`config.mk`:
```
export PLATFORM = asap7
export DESIGN_NAME = fetch_ctrl
export DESIGN_NICKNAME = d
export VERILOG_FILES = /design/src/rtl/fetch_ctrl.sv
export SDC_FILE = /design/constraint.sdc
export NUM_CORES = 1
export LEC_CHECK = 0
export BUFFER_PORTS_ARGS = -buffer_cell BUFx2_ASAP7_75t_R
export CAP_MARGIN = 20
export CORE_ASPECT_RATIO = 1.4
export CORE_MARGIN = 1
export CORE_UTILIZATION = 50
export CORNER = BC
export CTS_CLUSTER_SIZE = 40
export DETAILED_ROUTE_END_ITERATION = 10
export GPL_TIMING_DRIVEN = 1
export PLACE_DENSITY = 0.92
export SKIP_CTS_REPAIR_TIMING = 1
export SLEW_MARGIN = 20
export SYNTH_ARGS = -nofsm -noshare
export SYNTH_HDL_FRONTEND = slang
export SYNTH_SLANG_ARGS = --single-unit
```
`constraint.sdc`:
```
# times in ps, capacitances in fF
create_clock -name clk -period 245 [get_ports clk]
set_input_delay 24.5 -clock clk [delete_from_list [all_inputs] [get_ports clk]]
set_output_delay 24.5 -clock clk [all_outputs]
set_load 2 [all_outputs]
```
`src/rtl/fetch_ctrl.sv`:
```
// fetch_ctrl: fetch-stage sequencer for the MIPS pipeline.
// Owns the PC, drives the instruction-memory address and captures the returned
// word into the IF/ID register. Handles stall, flush, branch and jump redirects,
// and stops on a HALT word.
// Optional feature macro: FETCH_TRAP_EN. When it is defined, a misaligned redirect
// target sets a sticky fault and halts. When it is not defined, the two low target
// bits are cleared instead.
module fetch_ctrl #(
   parameter int                ADDR_W    = 7,
   parameter int                DATA_W    = 32,
   parameter logic [ADDR_W-1:0] RESET_PC  = '0,
   parameter logic [DATA_W-1:0] NOP_WORD  = 32'h00000000,
   parameter logic [DATA_W-1:0] HALT_WORD = 32'hFFFFFFFF
) (
   input  logic              clk,
   input  logic              rst,
   input  logic              start,
   input  logic              stall,
   input  logic              flush,
   input  logic              branch_taken,
   input  logic [ADDR_W-1:0] branch_target,
   input  logic              jump,
   input  logic [ADDR_W-1:0] jump_target,
   output logic [ADDR_W-1:0] add,
   input  logic [DATA_W-1:0] instruc,
   output logic [DATA_W-1:0] ifid_instr,
   output logic [ADDR_W-1:0] ifid_pc4,
   output logic              ifid_valid,
   output logic [1:0]        state,
   output logic              fault
);

   typedef enum logic [1:0] {
      S_IDLE  = 2'b00,
      S_RUN   = 2'b01,
      S_STALL = 2'b10,
      S_HALT  = 2'b11
   } state_t;

   state_t            state_q;
   logic [ADDR_W-1:0] pc;
   logic [ADDR_W-1:0] pc_plus4;
   logic [ADDR_W-1:0] redir_tgt;
   logic              redirect;

   // Clear the two low bits so that a redirect always lands on a word boundary.
   function automatic logic [ADDR_W-1:0] word_align(input logic [ADDR_W-1:0] a);
      return a & ~ADDR_W'(3);
   endfunction

   // The PC wraps modulo 2^ADDR_W. No carry flag is produced.
   assign pc_plus4  = pc + ADDR_W'(4);
   assign redirect  = jump | branch_taken;
   assign redir_tgt = jump ? jump_target : branch_target;
   assign add       = pc;
   assign state     = state_q;

`ifdef FETCH_TRAP_EN
   logic fault_q;
   assign fault = fault_q;
`else
   assign fault = 1'b0;
`endif

   // Sequencer: PC, IF/ID register and state, arbitrated by redirect/flush/stall priority.
   always_ff @(posedge clk or posedge rst) begin
      if (rst) begin
         state_q    <= S_IDLE;
         pc         <= RESET_PC;
         ifid_instr <= NOP_WORD;
         ifid_pc4   <= '0;
         ifid_valid <= 1'b0;
`ifdef FETCH_TRAP_EN
         fault_q    <= 1'b0;
`endif
      end else begin
         case (state_q)
            S_IDLE: begin
               if (start) state_q <= S_RUN;
            end
            S_RUN, S_STALL: begin
               if (redirect) begin
                  ifid_instr <= NOP_WORD;
                  ifid_valid <= 1'b0;
`ifdef FETCH_TRAP_EN
                  if (redir_tgt[1:0] != 2'b00) begin
                     fault_q <= 1'b1;
                     state_q <= S_HALT;
                  end else begin
                     pc      <= redir_tgt;
                     state_q <= S_RUN;
                  end
`else
                  pc      <= word_align(redir_tgt);
                  state_q <= S_RUN;
`endif
               end else if (flush) begin
                  ifid_instr <= NOP_WORD;
                  ifid_valid <= 1'b0;
                  state_q    <= S_RUN;
               end else if (stall) begin
                  state_q <= S_STALL;
               end else begin
                  ifid_instr <= instruc;
                  ifid_pc4   <= pc_plus4;
                  ifid_valid <= 1'b1;
                  if (instruc == HALT_WORD) begin
                     state_q <= S_HALT;
                  end else begin
                     pc      <= pc_plus4;
                     state_q <= S_RUN;
                  end
               end
            end
            default: begin
               // HALT: the PC is frozen and bubbles drain through IF/ID until reset.
               ifid_instr <= NOP_WORD;
               ifid_valid <= 1'b0;
            end
         endcase
      end
   end

endmodule

```
==> impl_metrics.tcl, run 1 <==
set metrics [dict create \
    status "completed" \
    track_usage_pct 8.94 \
    wl_m4_um 81 \
    worstSetupStartpointType "flop" \
    drtPass1Iterations 4 \
    relSlewSlack_pct 72.5 \
    grtUsagem2_pct 16.9 \
    rsz0062_at_grt "false" \
    nets 437 \
    clock.fmax_mhz 4240 \
    register_area_um2 17.1 \
    cts_made_buffers 5 \
    grt_pass1_wl_mm 1.17 \
    ant_nets 0 \
    avgRoutedWirePerCell_um 1.72 \
    wl_m3_um 422 \
    path_buf_inv 1 \
    vias 2699 \
    start_util_pct 51.1 \
    place_congestion 0.564 \
    power_density_nw_per_um2 16500 \
    busiest_layer "M3" \
    avgViaCountPerCell 5.93 \
    final_layout_size_suffix_gt1_share_pct 51.9 \
    core_um2 63.8 \
    ys_seq_elements 45 \
    worstRegToRegCells 5 \
    dieArea_um2 102 \
    n_fill_cell 326 \
    io_pins 103 \
    post-place-ws_ps 20.3 \
    synthCells 212 \
    finalWirelength_um 783 \
    maxCapViolCount 0 \
    grt_overflow 0 \
    critPathKind "flop to flop" \
    final_common_cell "BUFx2" \
    holdPathEnd "add[3]" \
    min_path_type "primary input to flop" \
    fin_crit_sh_pct 96.2 \
    dp_hpwl_um 597 \
    clk_pin_slew_worst_paths_ps 30 \
    m4_usage_pct 3.29 \
    clock_latency_ps 40 \
    worstMarginPinSlew_ps 88.1 \
    skew_ps 3.60 \
    syn_area_per_cell_um2 0.154 \
    path_cells "XNOR2x1 > OR4x2 > INVx3 > AO22x2 > AO22x2" \
    layout_min_cycle_time_ps 236 \
    r2r-start "state[1]" \
    setup_viol 0 \
    fp.dieH_um 11.6 \
    final_cell_mix "BUFx2, INVx1, DFFASRHQNx1, TIEHIx1, AO22x2" \
    rows 35 \
    cpLargestDelayFamily "compound AO/OA/AOI/OAI gates" \
    clk_path_buf_depth 2 \
    crit_path_max_incr_delay_ps 57 \
    worstPathArrival_ps 262 \
    synth_flop_cell "DFFASRHQNx1" \
    clock-sinks 45 \
    drc 0 \
    wl_m2_um 233 \
    grt_pass1_vias 2582 \
    m3_usage_pct 19.5 \
    worstReg2RegEnd "ifid_instr[26]" \
    root_buffer "BUFx2" \
    ir_worst_vdd_mv 5.37 \
    maxSlewViolCount 0 \
    cpMaxStageDelayCell "DFFASRHQNx1" \
    area_delta_synth_final_pct 40.4 \
    leakage_nw 21.5 \
    synth.cell_area_um2 32.6 \
    worst_setup_path_end_kind "flop" \
    crit_fanout 33 \
    fp.dieW_um 8.83 \
    setup_ws_ps 9.39 \
    setup_tns_ps 0 \
    cts_tree "done" \
    grt_max_degree 34 \
    port-buffer-count 93 \
    min_from "jump" \
    holdPathStages 3 \
    seq_area_frac_synth_pct 52.3 \
    path_common_cell "AO22x2" \
    multiInputGateArea_um2 11.8 \
    async_reset_ff_share_pct 100 \
    hold_violations 0 \
    htreeDepth 2 \
    required_ps 272 \
    drt_iter0_drc 65 \
    synth_cell_type_count 36 \
    timing.reg2reg.setup_slack_ps 9 \
    diodes 0 \
    synth_warnings 1 \
]
[worst register-to-register path, stage by stage (launching register included)]
cell         delay, ps
DFFASRHQNx1         57
XNOR2x1             27
OR4x2               42
INVx3                9
AO22x2              47
AO22x2              41
[sequential cells by signal, summed over array words and instances, names as in the netlist]
register	flops
ifid_valid	1
state	2
ifid_pc4	5
ifid_instr	32
add	5
[cell usage after synthesis, types with 3 or more instances]
| master | instances | area, µm² |
|---|---|---|
| NOR2x1 | 3 | 0.262 |
| AO22x1 | 3 | 0.394 |
| AND5x1 | 4 | 0.467 |
| AND2x2 | 4 | 0.350 |
| BUFx2 | 8 | 0.583 |
| AO21x1 | 12 | 1.05 |
| OR2x2 | 4 | 0.350 |
| AO22x2 | 30 | 4.37 |
| AND4x1 | 4 | 0.408 |
| BUFx6f | 3 | 0.437 |
| DFFASRHQNx1 | 45 | 17.1 |
| OA211x2 | 6 | 0.700 |
| OA21x2 | 5 | 0.510 |
| INVx1 | 51 | 2.23 |
[layout make-up]
cell class / count / area share (%)
Multi-Input combinational cell: 99 / 25.8
Timing Repair Buffer: 131 / 21.1
Clock buffer: 6 / 1.18
Clock inverter: 2 / 0.350
Inverter: 52 / 5.03
Sequential cell: 45 / 37.3
Tap cell: 70 / 4.46
Tie cell: 50 / 4.78
[how the worst max path moves through the flow]
stage	to	slack (ps)	depth (start not counted)	start
after floorplan	ifid_instr[10]	52	6	state[1]
after global placement	ifid_instr[19]	23	5	state[1]
after detailed placement	ifid_instr[21]	20	5	state[1]
after CTS	ifid_instr[26]	15	5	state[1]
after global routing	ifid_instr[26]	4	5	state[0]
final	ifid_instr[26]	9	5	state[1]
[cells by family after synthesis]
| kind of cell | Yosys count | share of synthesized area, % |
|---|---|---|
| buffers and inverters | 66 | 11.2 |
| AO/OA/AOI/OAI | 64 | 24.8 |
| other | 2 | 0.268 |
| flip-flops | 45 | 52.3 |
| XOR/XNOR | 4 | 2.01 |
| AND/OR/NAND/NOR | 31 | 9.48 |
[power by group]
group | switching (W) | internal, W
logic | 0.000160 | 0.000172
registers | 0.0000341 | 0.000248
clock network | 0.0000900 | 0.0000513
[stage by stage]
stage	instance area [µm²]	hold slack, ps	instances	utilization [%]	power, W
after floorplan	34.7	26.3	260	-	0.000526
after detailed placement	42.6	39.3	413	66.8	0.000607
final	45.8	4.02	455	71.8	0.000756
after global placement	42.6	38.9	413	66.8	0.000603
after CTS	43.3	-7.60	421	67.9	0.000745
after global routing	45.8	1.99	455	71.8	0.000783
[per-layer routing]
layer / share of wire (%) / up-vias
M7: 0 / -
M6: 0 / 0
M5: 5.7 / 0
M4: 10 / 52
M3: 54 / 216
M2: 30 / 1430
M1: - / 1001
Note: power is estimated with default switching activity, not from simulation.
==> run 2: changes to the inputs <==
CORE_UTILIZATION = 54   (was 50)
PLACE_DENSITY = 0.95   (was 0.92)
clock period = 280 ps   (was 245 ps; I/O delays follow)
==> run 2 against run 1 <==
Net effect:
- combinational power shrank 13%
- cell area shrank 0.54%
- via count is essentially flat
- maximum frequency grew 0.67%
- sequential cell count is the same
- routed wire length grew 0.64%
- largest cell class unchanged
==> impl_metrics.tcl, run 2 (synthesized netlist as in run 1, its figures left out) <==
set metrics [dict create \
    status "completed" \
    setup_viol 0 \
    finalWirelength_um 788 \
    clk_pin_slew_worst_paths_ps 29 \
    maxSlewViolCount 0 \
    cts_tree "done" \
    dp_hpwl_um 571 \
    nets 435 \
    maxCapViolCount 0 \
    worstRegToRegCells 5 \
    port-buffer-count 93 \
    clock.fmax_mhz 4270 \
    layout_min_cycle_time_ps 234 \
    crit_start "state[1]" \
    dieArea_um2 95.9 \
    final_common_cell "BUFx2" \
    area_delta_synth_final_pct 39.6 \
    grt_pass1_wl_mm 1.14 \
    worstMarginPinSlew_ps 87.6 \
    drt_iter0_drc 53 \
    regMostFlops "ifid_instr" \
    critPathKind "flop to flop" \
    crit_fanout 33 \
    setup_tns_ps 0 \
    min_path_type "primary input to flop" \
    diodes 0 \
    largest_register_ffs 32 \
    worst_setup_path_end_kind "flop" \
    ir_worst_vdd_mv 5.24 \
    final_cell_mix "BUFx2, INVx1, DFFASRHQNx1, TIEHIx1, AO22x2" \
    skew_ps 3.50 \
    place_congestion 0.547 \
    rsz0062_at_grt "false" \
    avgViaCountPerCell 6.02 \
    start_util_pct 56.0 \
    timing.reg2reg.setup_slack_ps 46 \
    hold_violations 0 \
    final_cells 449 \
    clock_latency_ps 40 \
    worstReg2RegEnd "ifid_instr[25]" \
    drc 0 \
    avgRoutedWirePerCell_um 1.76 \
    htreeDepth 2 \
    clk_path_buf_depth 2 \
    final_layout_size_suffix_gt1_share_pct 51.7 \
    required_ps 306 \
    fp.dieW_um 8.57 \
    fin_crit_sh_pct 83.6 \
    ant_nets 0 \
    n_fill_cell 252 \
    clock-sinks 45 \
    leakage_nw 21.4 \
    grt_overflow 0 \
    vias 2701 \
    worstPathArrival_ps 260 \
    core_um2 58.2 \
    crit_end "ifid_instr[25]" \
    hold_ws_ps 7.74 \
    fp.dieH_um 11.2 \
    power_density_nw_per_um2 14600 \
    r2r-start "state[1]" \
    root_buffer "BUFx2" \
    rows 33 \
    worstSetupStartpointType "flop" \
    dp.cells 407 \
    grt_max_degree 34 \
    io_pins 103 \
    grt_pass1_vias 2469 \
    track_usage_pct 9.27 \
    relSlewSlack_pct 72.6 \
    drtPass1Iterations 4 \
    cts_made_buffers 5 \
]
==> run 2: cell count changes in the layout (fill, tap and decap cells not counted), sizes merged <==
cell / before / now
BUF: 137 / 135
==> run 2: critical path, cell delays in order, from the launching register on <==
cell,delay [ps]
DFFASRHQNx1,56
XNOR2x1,26
OR4x2,42
INVx3,9
AO22x2,48
AO22x2,31
==> run 2: routing by layer <==
metal  vias up  share of wire, %  global-route usage, %  routed length, µm
M7           -                 0                      0                  0
M6           0                 0                      0                  0
M5           0               6.0                   3.73                 47
M4          53                11                   3.27                 90
M3         230                52                   19.6                411
M2        1420                30                   18.8                239
M1         998                 -                      -                  -
==> run 2: how the worst min path moves through the flow <==
stage / from / end / depth (start not counted)
after floorplan: instruc[0] / ifid_instr[0] / 1
after global placement: instruc[13] / ifid_instr[13] / 2
after detailed placement: instruc[11] / ifid_instr[11] / 2
after CTS: instruc[13] / ifid_instr[13] / 2
after global routing: jump_target[2] / add[2] / 4
final: jump / add[3] / 3
==> run 2: area by class of cell <==
cell class	instances	area (µm²)	share of cell area (%)
clock buffer	6	0.598	1.31
clock inverter	2	0.146	0.320
inverter	52	2.30	5.06
multi-input combinational	99	11.8	26.0
sequential	45	17.1	37.5
tap	66	1.92	4.23
tie	50	2.19	4.80
timing repair buffer	129	9.49	20.8
==> run 2: per-stage QoR <==
step | total power, W | setup WS (ps) | utilization (%) | instance area, µm²
2_1_floorplan | 0.000461 | 86.9 | - | 34.7
3_3_place_gp | 0.000526 | 58.0 | 72.7 | 42.3
3_5_place_dp | 0.000530 | 55.8 | 72.7 | 42.3
4_1_cts | 0.000657 | 49.5 | 74.0 | 43.1
5_1_grt | 0.000692 | 40.8 | 78.2 | 45.5
6_report | 0.000666 | 45.9 | 78.2 | 45.5
==> run 2: power by group <==
group	switching [W]	leakage (nW)	internal, W
Sequential	0.0000301	4.72	0.000217
Clock	0.0000767	0.544	0.0000525
Combinational	0.000139	16.1	0.000150
Total	0.000246	21.4	0.000420
==> run 3: changes to the inputs <==
CORE_UTILIZATION = 45   (was 54)
PLACE_DENSITY = 0.88   (was 0.95)
clock period = 215 ps   (was 280 ps; I/O delays follow)
==> run 3 against run 2 <==
Net effect:
- the run now ends with negative hold slack unresolved
- cell area increased by 6.9%
- first-iteration DRC count fell by 53%
- global-route usage decreased by 1.0 points
- largest power group unchanged
==> impl_metrics.tcl, run 3 (synthesized netlist as in run 1, its figures left out) <==
set metrics [dict create \
    timing.reg2reg.setup_slack_ps 2 \
    clock-sinks 45 \
    grt_overflow 0 \
    layout_min_cycle_time_ps 213 \
    p_seq_share_pct 36.4 \
    worstMarginPinSlew_ps 112 \
    comb_power_share_pct 46.2 \
    diodes 0 \
    pwr-share-clk_pct 17.5 \
    worst_setup_path_end_kind "flop" \
    vias 2855 \
    clock.fmax_mhz 4700 \
    path_buf_inv 2 \
    ant_nets 0 \
    fp.dieH_um 12.1 \
    hold_ws_ps -0.618 \
    dieArea_um2 111 \
    min_path_type "primary input to asynchronous set/reset pin" \
    dp_hpwl_um 586 \
    hold_violations 2 \
    avgViaCountPerCell 5.76 \
    cts_made_buffers 5 \
    utilization_pct 68.4 \
    grt_pass1_wl_mm 1.17 \
    maxSlewViolCount 0 \
    drtPass1Iterations 3 \
    fin_crit_sh_pct 99.0 \
    largest_register_ffs 32 \
    core_um2 71.2 \
    critPathKind "flop to flop" \
    nets 474 \
    grt_max_degree 46 \
    relSlewSlack_pct 65.1 \
    r2r-start "state[0]" \
    drt_iter0_drc 25 \
    final_common_cell "BUFx2" \
    final_cells 496 \
    rsz0062_at_grt "true" \
    worstPathArrival_ps 242 \
    final_layout_size_suffix_gt1_share_pct 56.2 \
    n_fill_cell 368 \
    grt_pass1_vias 2538 \
    worstSetupStartpointType "flop" \
    rows 37 \
    p_sw_w 0.000343 \
    skew_ps 3.69 \
    dp.cells 417 \
    crit_fanout 33 \
    regMostFlops "ifid_instr" \
    start_util_pct 45.8 \
    swShare_pct 38.8 \
    worstRegToRegCells 6 \
    cpLargestDelayFamily "flip-flops" \
    track_usage_pct 8.27 \
    clock_latency_ps 42 \
    root_buffer "BUFx2" \
    clk_path_buf_depth 2 \
    port-buffer-count 93 \
    p_int_w 0.000542 \
    cpMaxStageDelayCell "DFFASRHQNx1" \
    cts_tree "done" \
    leakage_nw 23.4 \
    io_pins 103 \
    maxCapViolCount 0 \
    worstReg2RegEnd "ifid_instr[3]" \
    violations "negative hold slack" \
    setup_viol 0 \
    ir_worst_vdd_mv 5.02 \
    area_delta_synth_final_pct 49.3 \
    place_congestion 0.563 \
    clk_pin_slew_worst_paths_ps 32 \
    finalWirelength_um 852 \
    status "finished with violations" \
    avgRoutedWirePerCell_um 1.72 \
    final_cell_mix "BUFx2, INVx1, DFFASRHQNx1, TIEHIx1, AO22x2" \
    power_density_nw_per_um2 18200 \
    path_cells "XNOR2x1 > OR4x2 > INVx3 > AO22x2 > BUFx12f > AO22x1" \
    fp.dieW_um 9.20 \
    required_ps 244 \
    drc 0 \
    crit_path_max_incr_delay_ps 57 \
    htreeDepth 2 \
]
==> run 3: changes by cell type in the layout (fill, tap and decap cells not counted) <==
| cell | delta |
|---|---|
| BUFx12f | +1 |
| BUFx2 | +35 |
| BUFx4f | +1 |
| INVx5 | +1 |
| INVx4 | +1 |
| BUFx6f | -1 |
| BUFx3 | +3 |
| BUFx12 | -1 |
| INVx3 | -1 |
==> run 3: power groups by stage <==
stage	Combinational (W)	Sequential, W	Clock [W]
5_1_grt	0.000425	0.000324	0.000164
3_5_place_dp	0.000365	0.000329	0
4_1_cts	0.000367	0.000321	0.000157
3_3_place_gp	0.000361	0.000328	0
6_report	0.000409	0.000322	0.000154
2_1_floorplan	0.000283	0.000317	0
==> run 3: cell type report <==
| cell class | instances | area (µm²) | area share [%] |
|---|---|---|---|
| multi-input combinational | 99 | 11.8 | 24.3 |
| tie | 50 | 2.19 | 4.49 |
| inverter | 52 | 2.30 | 4.73 |
| timing repair buffer | 168 | 12.5 | 25.7 |
| clock buffer | 5 | 0.365 | 0.749 |
| sequential | 45 | 17.1 | 35.0 |
| tap | 74 | 2.16 | 4.43 |
| clock inverter | 3 | 0.262 | 0.539 |
==> run 3: worst max-delay path by stage <==
stage,end,startpoint,cells after the start
after global placement,ifid_instr[6],state[1],5
after floorplan,ifid_instr[10],state[1],6
after global routing,ifid_instr[3],state[0],6
after detailed placement,ifid_instr[27],state[1],5
final,ifid_instr[3],state[0],6
after CTS,ifid_instr[6],state[1],5
==> run 3: metrics by stage <==
step / setup WS (ps) / power (W) / setup TNS [ps] / instance area, µm² / hold slack [ps]
finish: 2.13 / 0.000885 / 0 / 48.7 / -0.618
global route: -3.78 / 0.000914 / -36.1 / 48.7 / 0.772
CTS: -0.0645 / 0.000845 / -0.0645 / 43.3 / -13.1
detailed placement: 6.24 / 0.000694 / 0 / 42.7 / 36.1
global placement: 7.92 / 0.000689 / 0 / 42.7 / 36.0
floorplan: 21.9 / 0.000600 / 0 / 34.7 / 23.3
==> run 3: tightest hold or removal path, stage by stage <==
cell   delay (ps)
BUFx2          10
INVx1           5
BUFx3          37
==> run 3: per-layer routing <==
metal | part of all wire [%] | track usage, % | wire (µm) | vias to the layer above
M7 | 0 | 0 | 0 | -
M6 | 0 | 0 | 0 | 0
M5 | 5.2 | 3.14 | 44 | 0
M4 | 10 | 3.84 | 87 | 51
M3 | 52 | 16.7 | 447 | 217
M2 | 32 | 17.1 | 272 | 1512
M1 | - | - | - | 1075
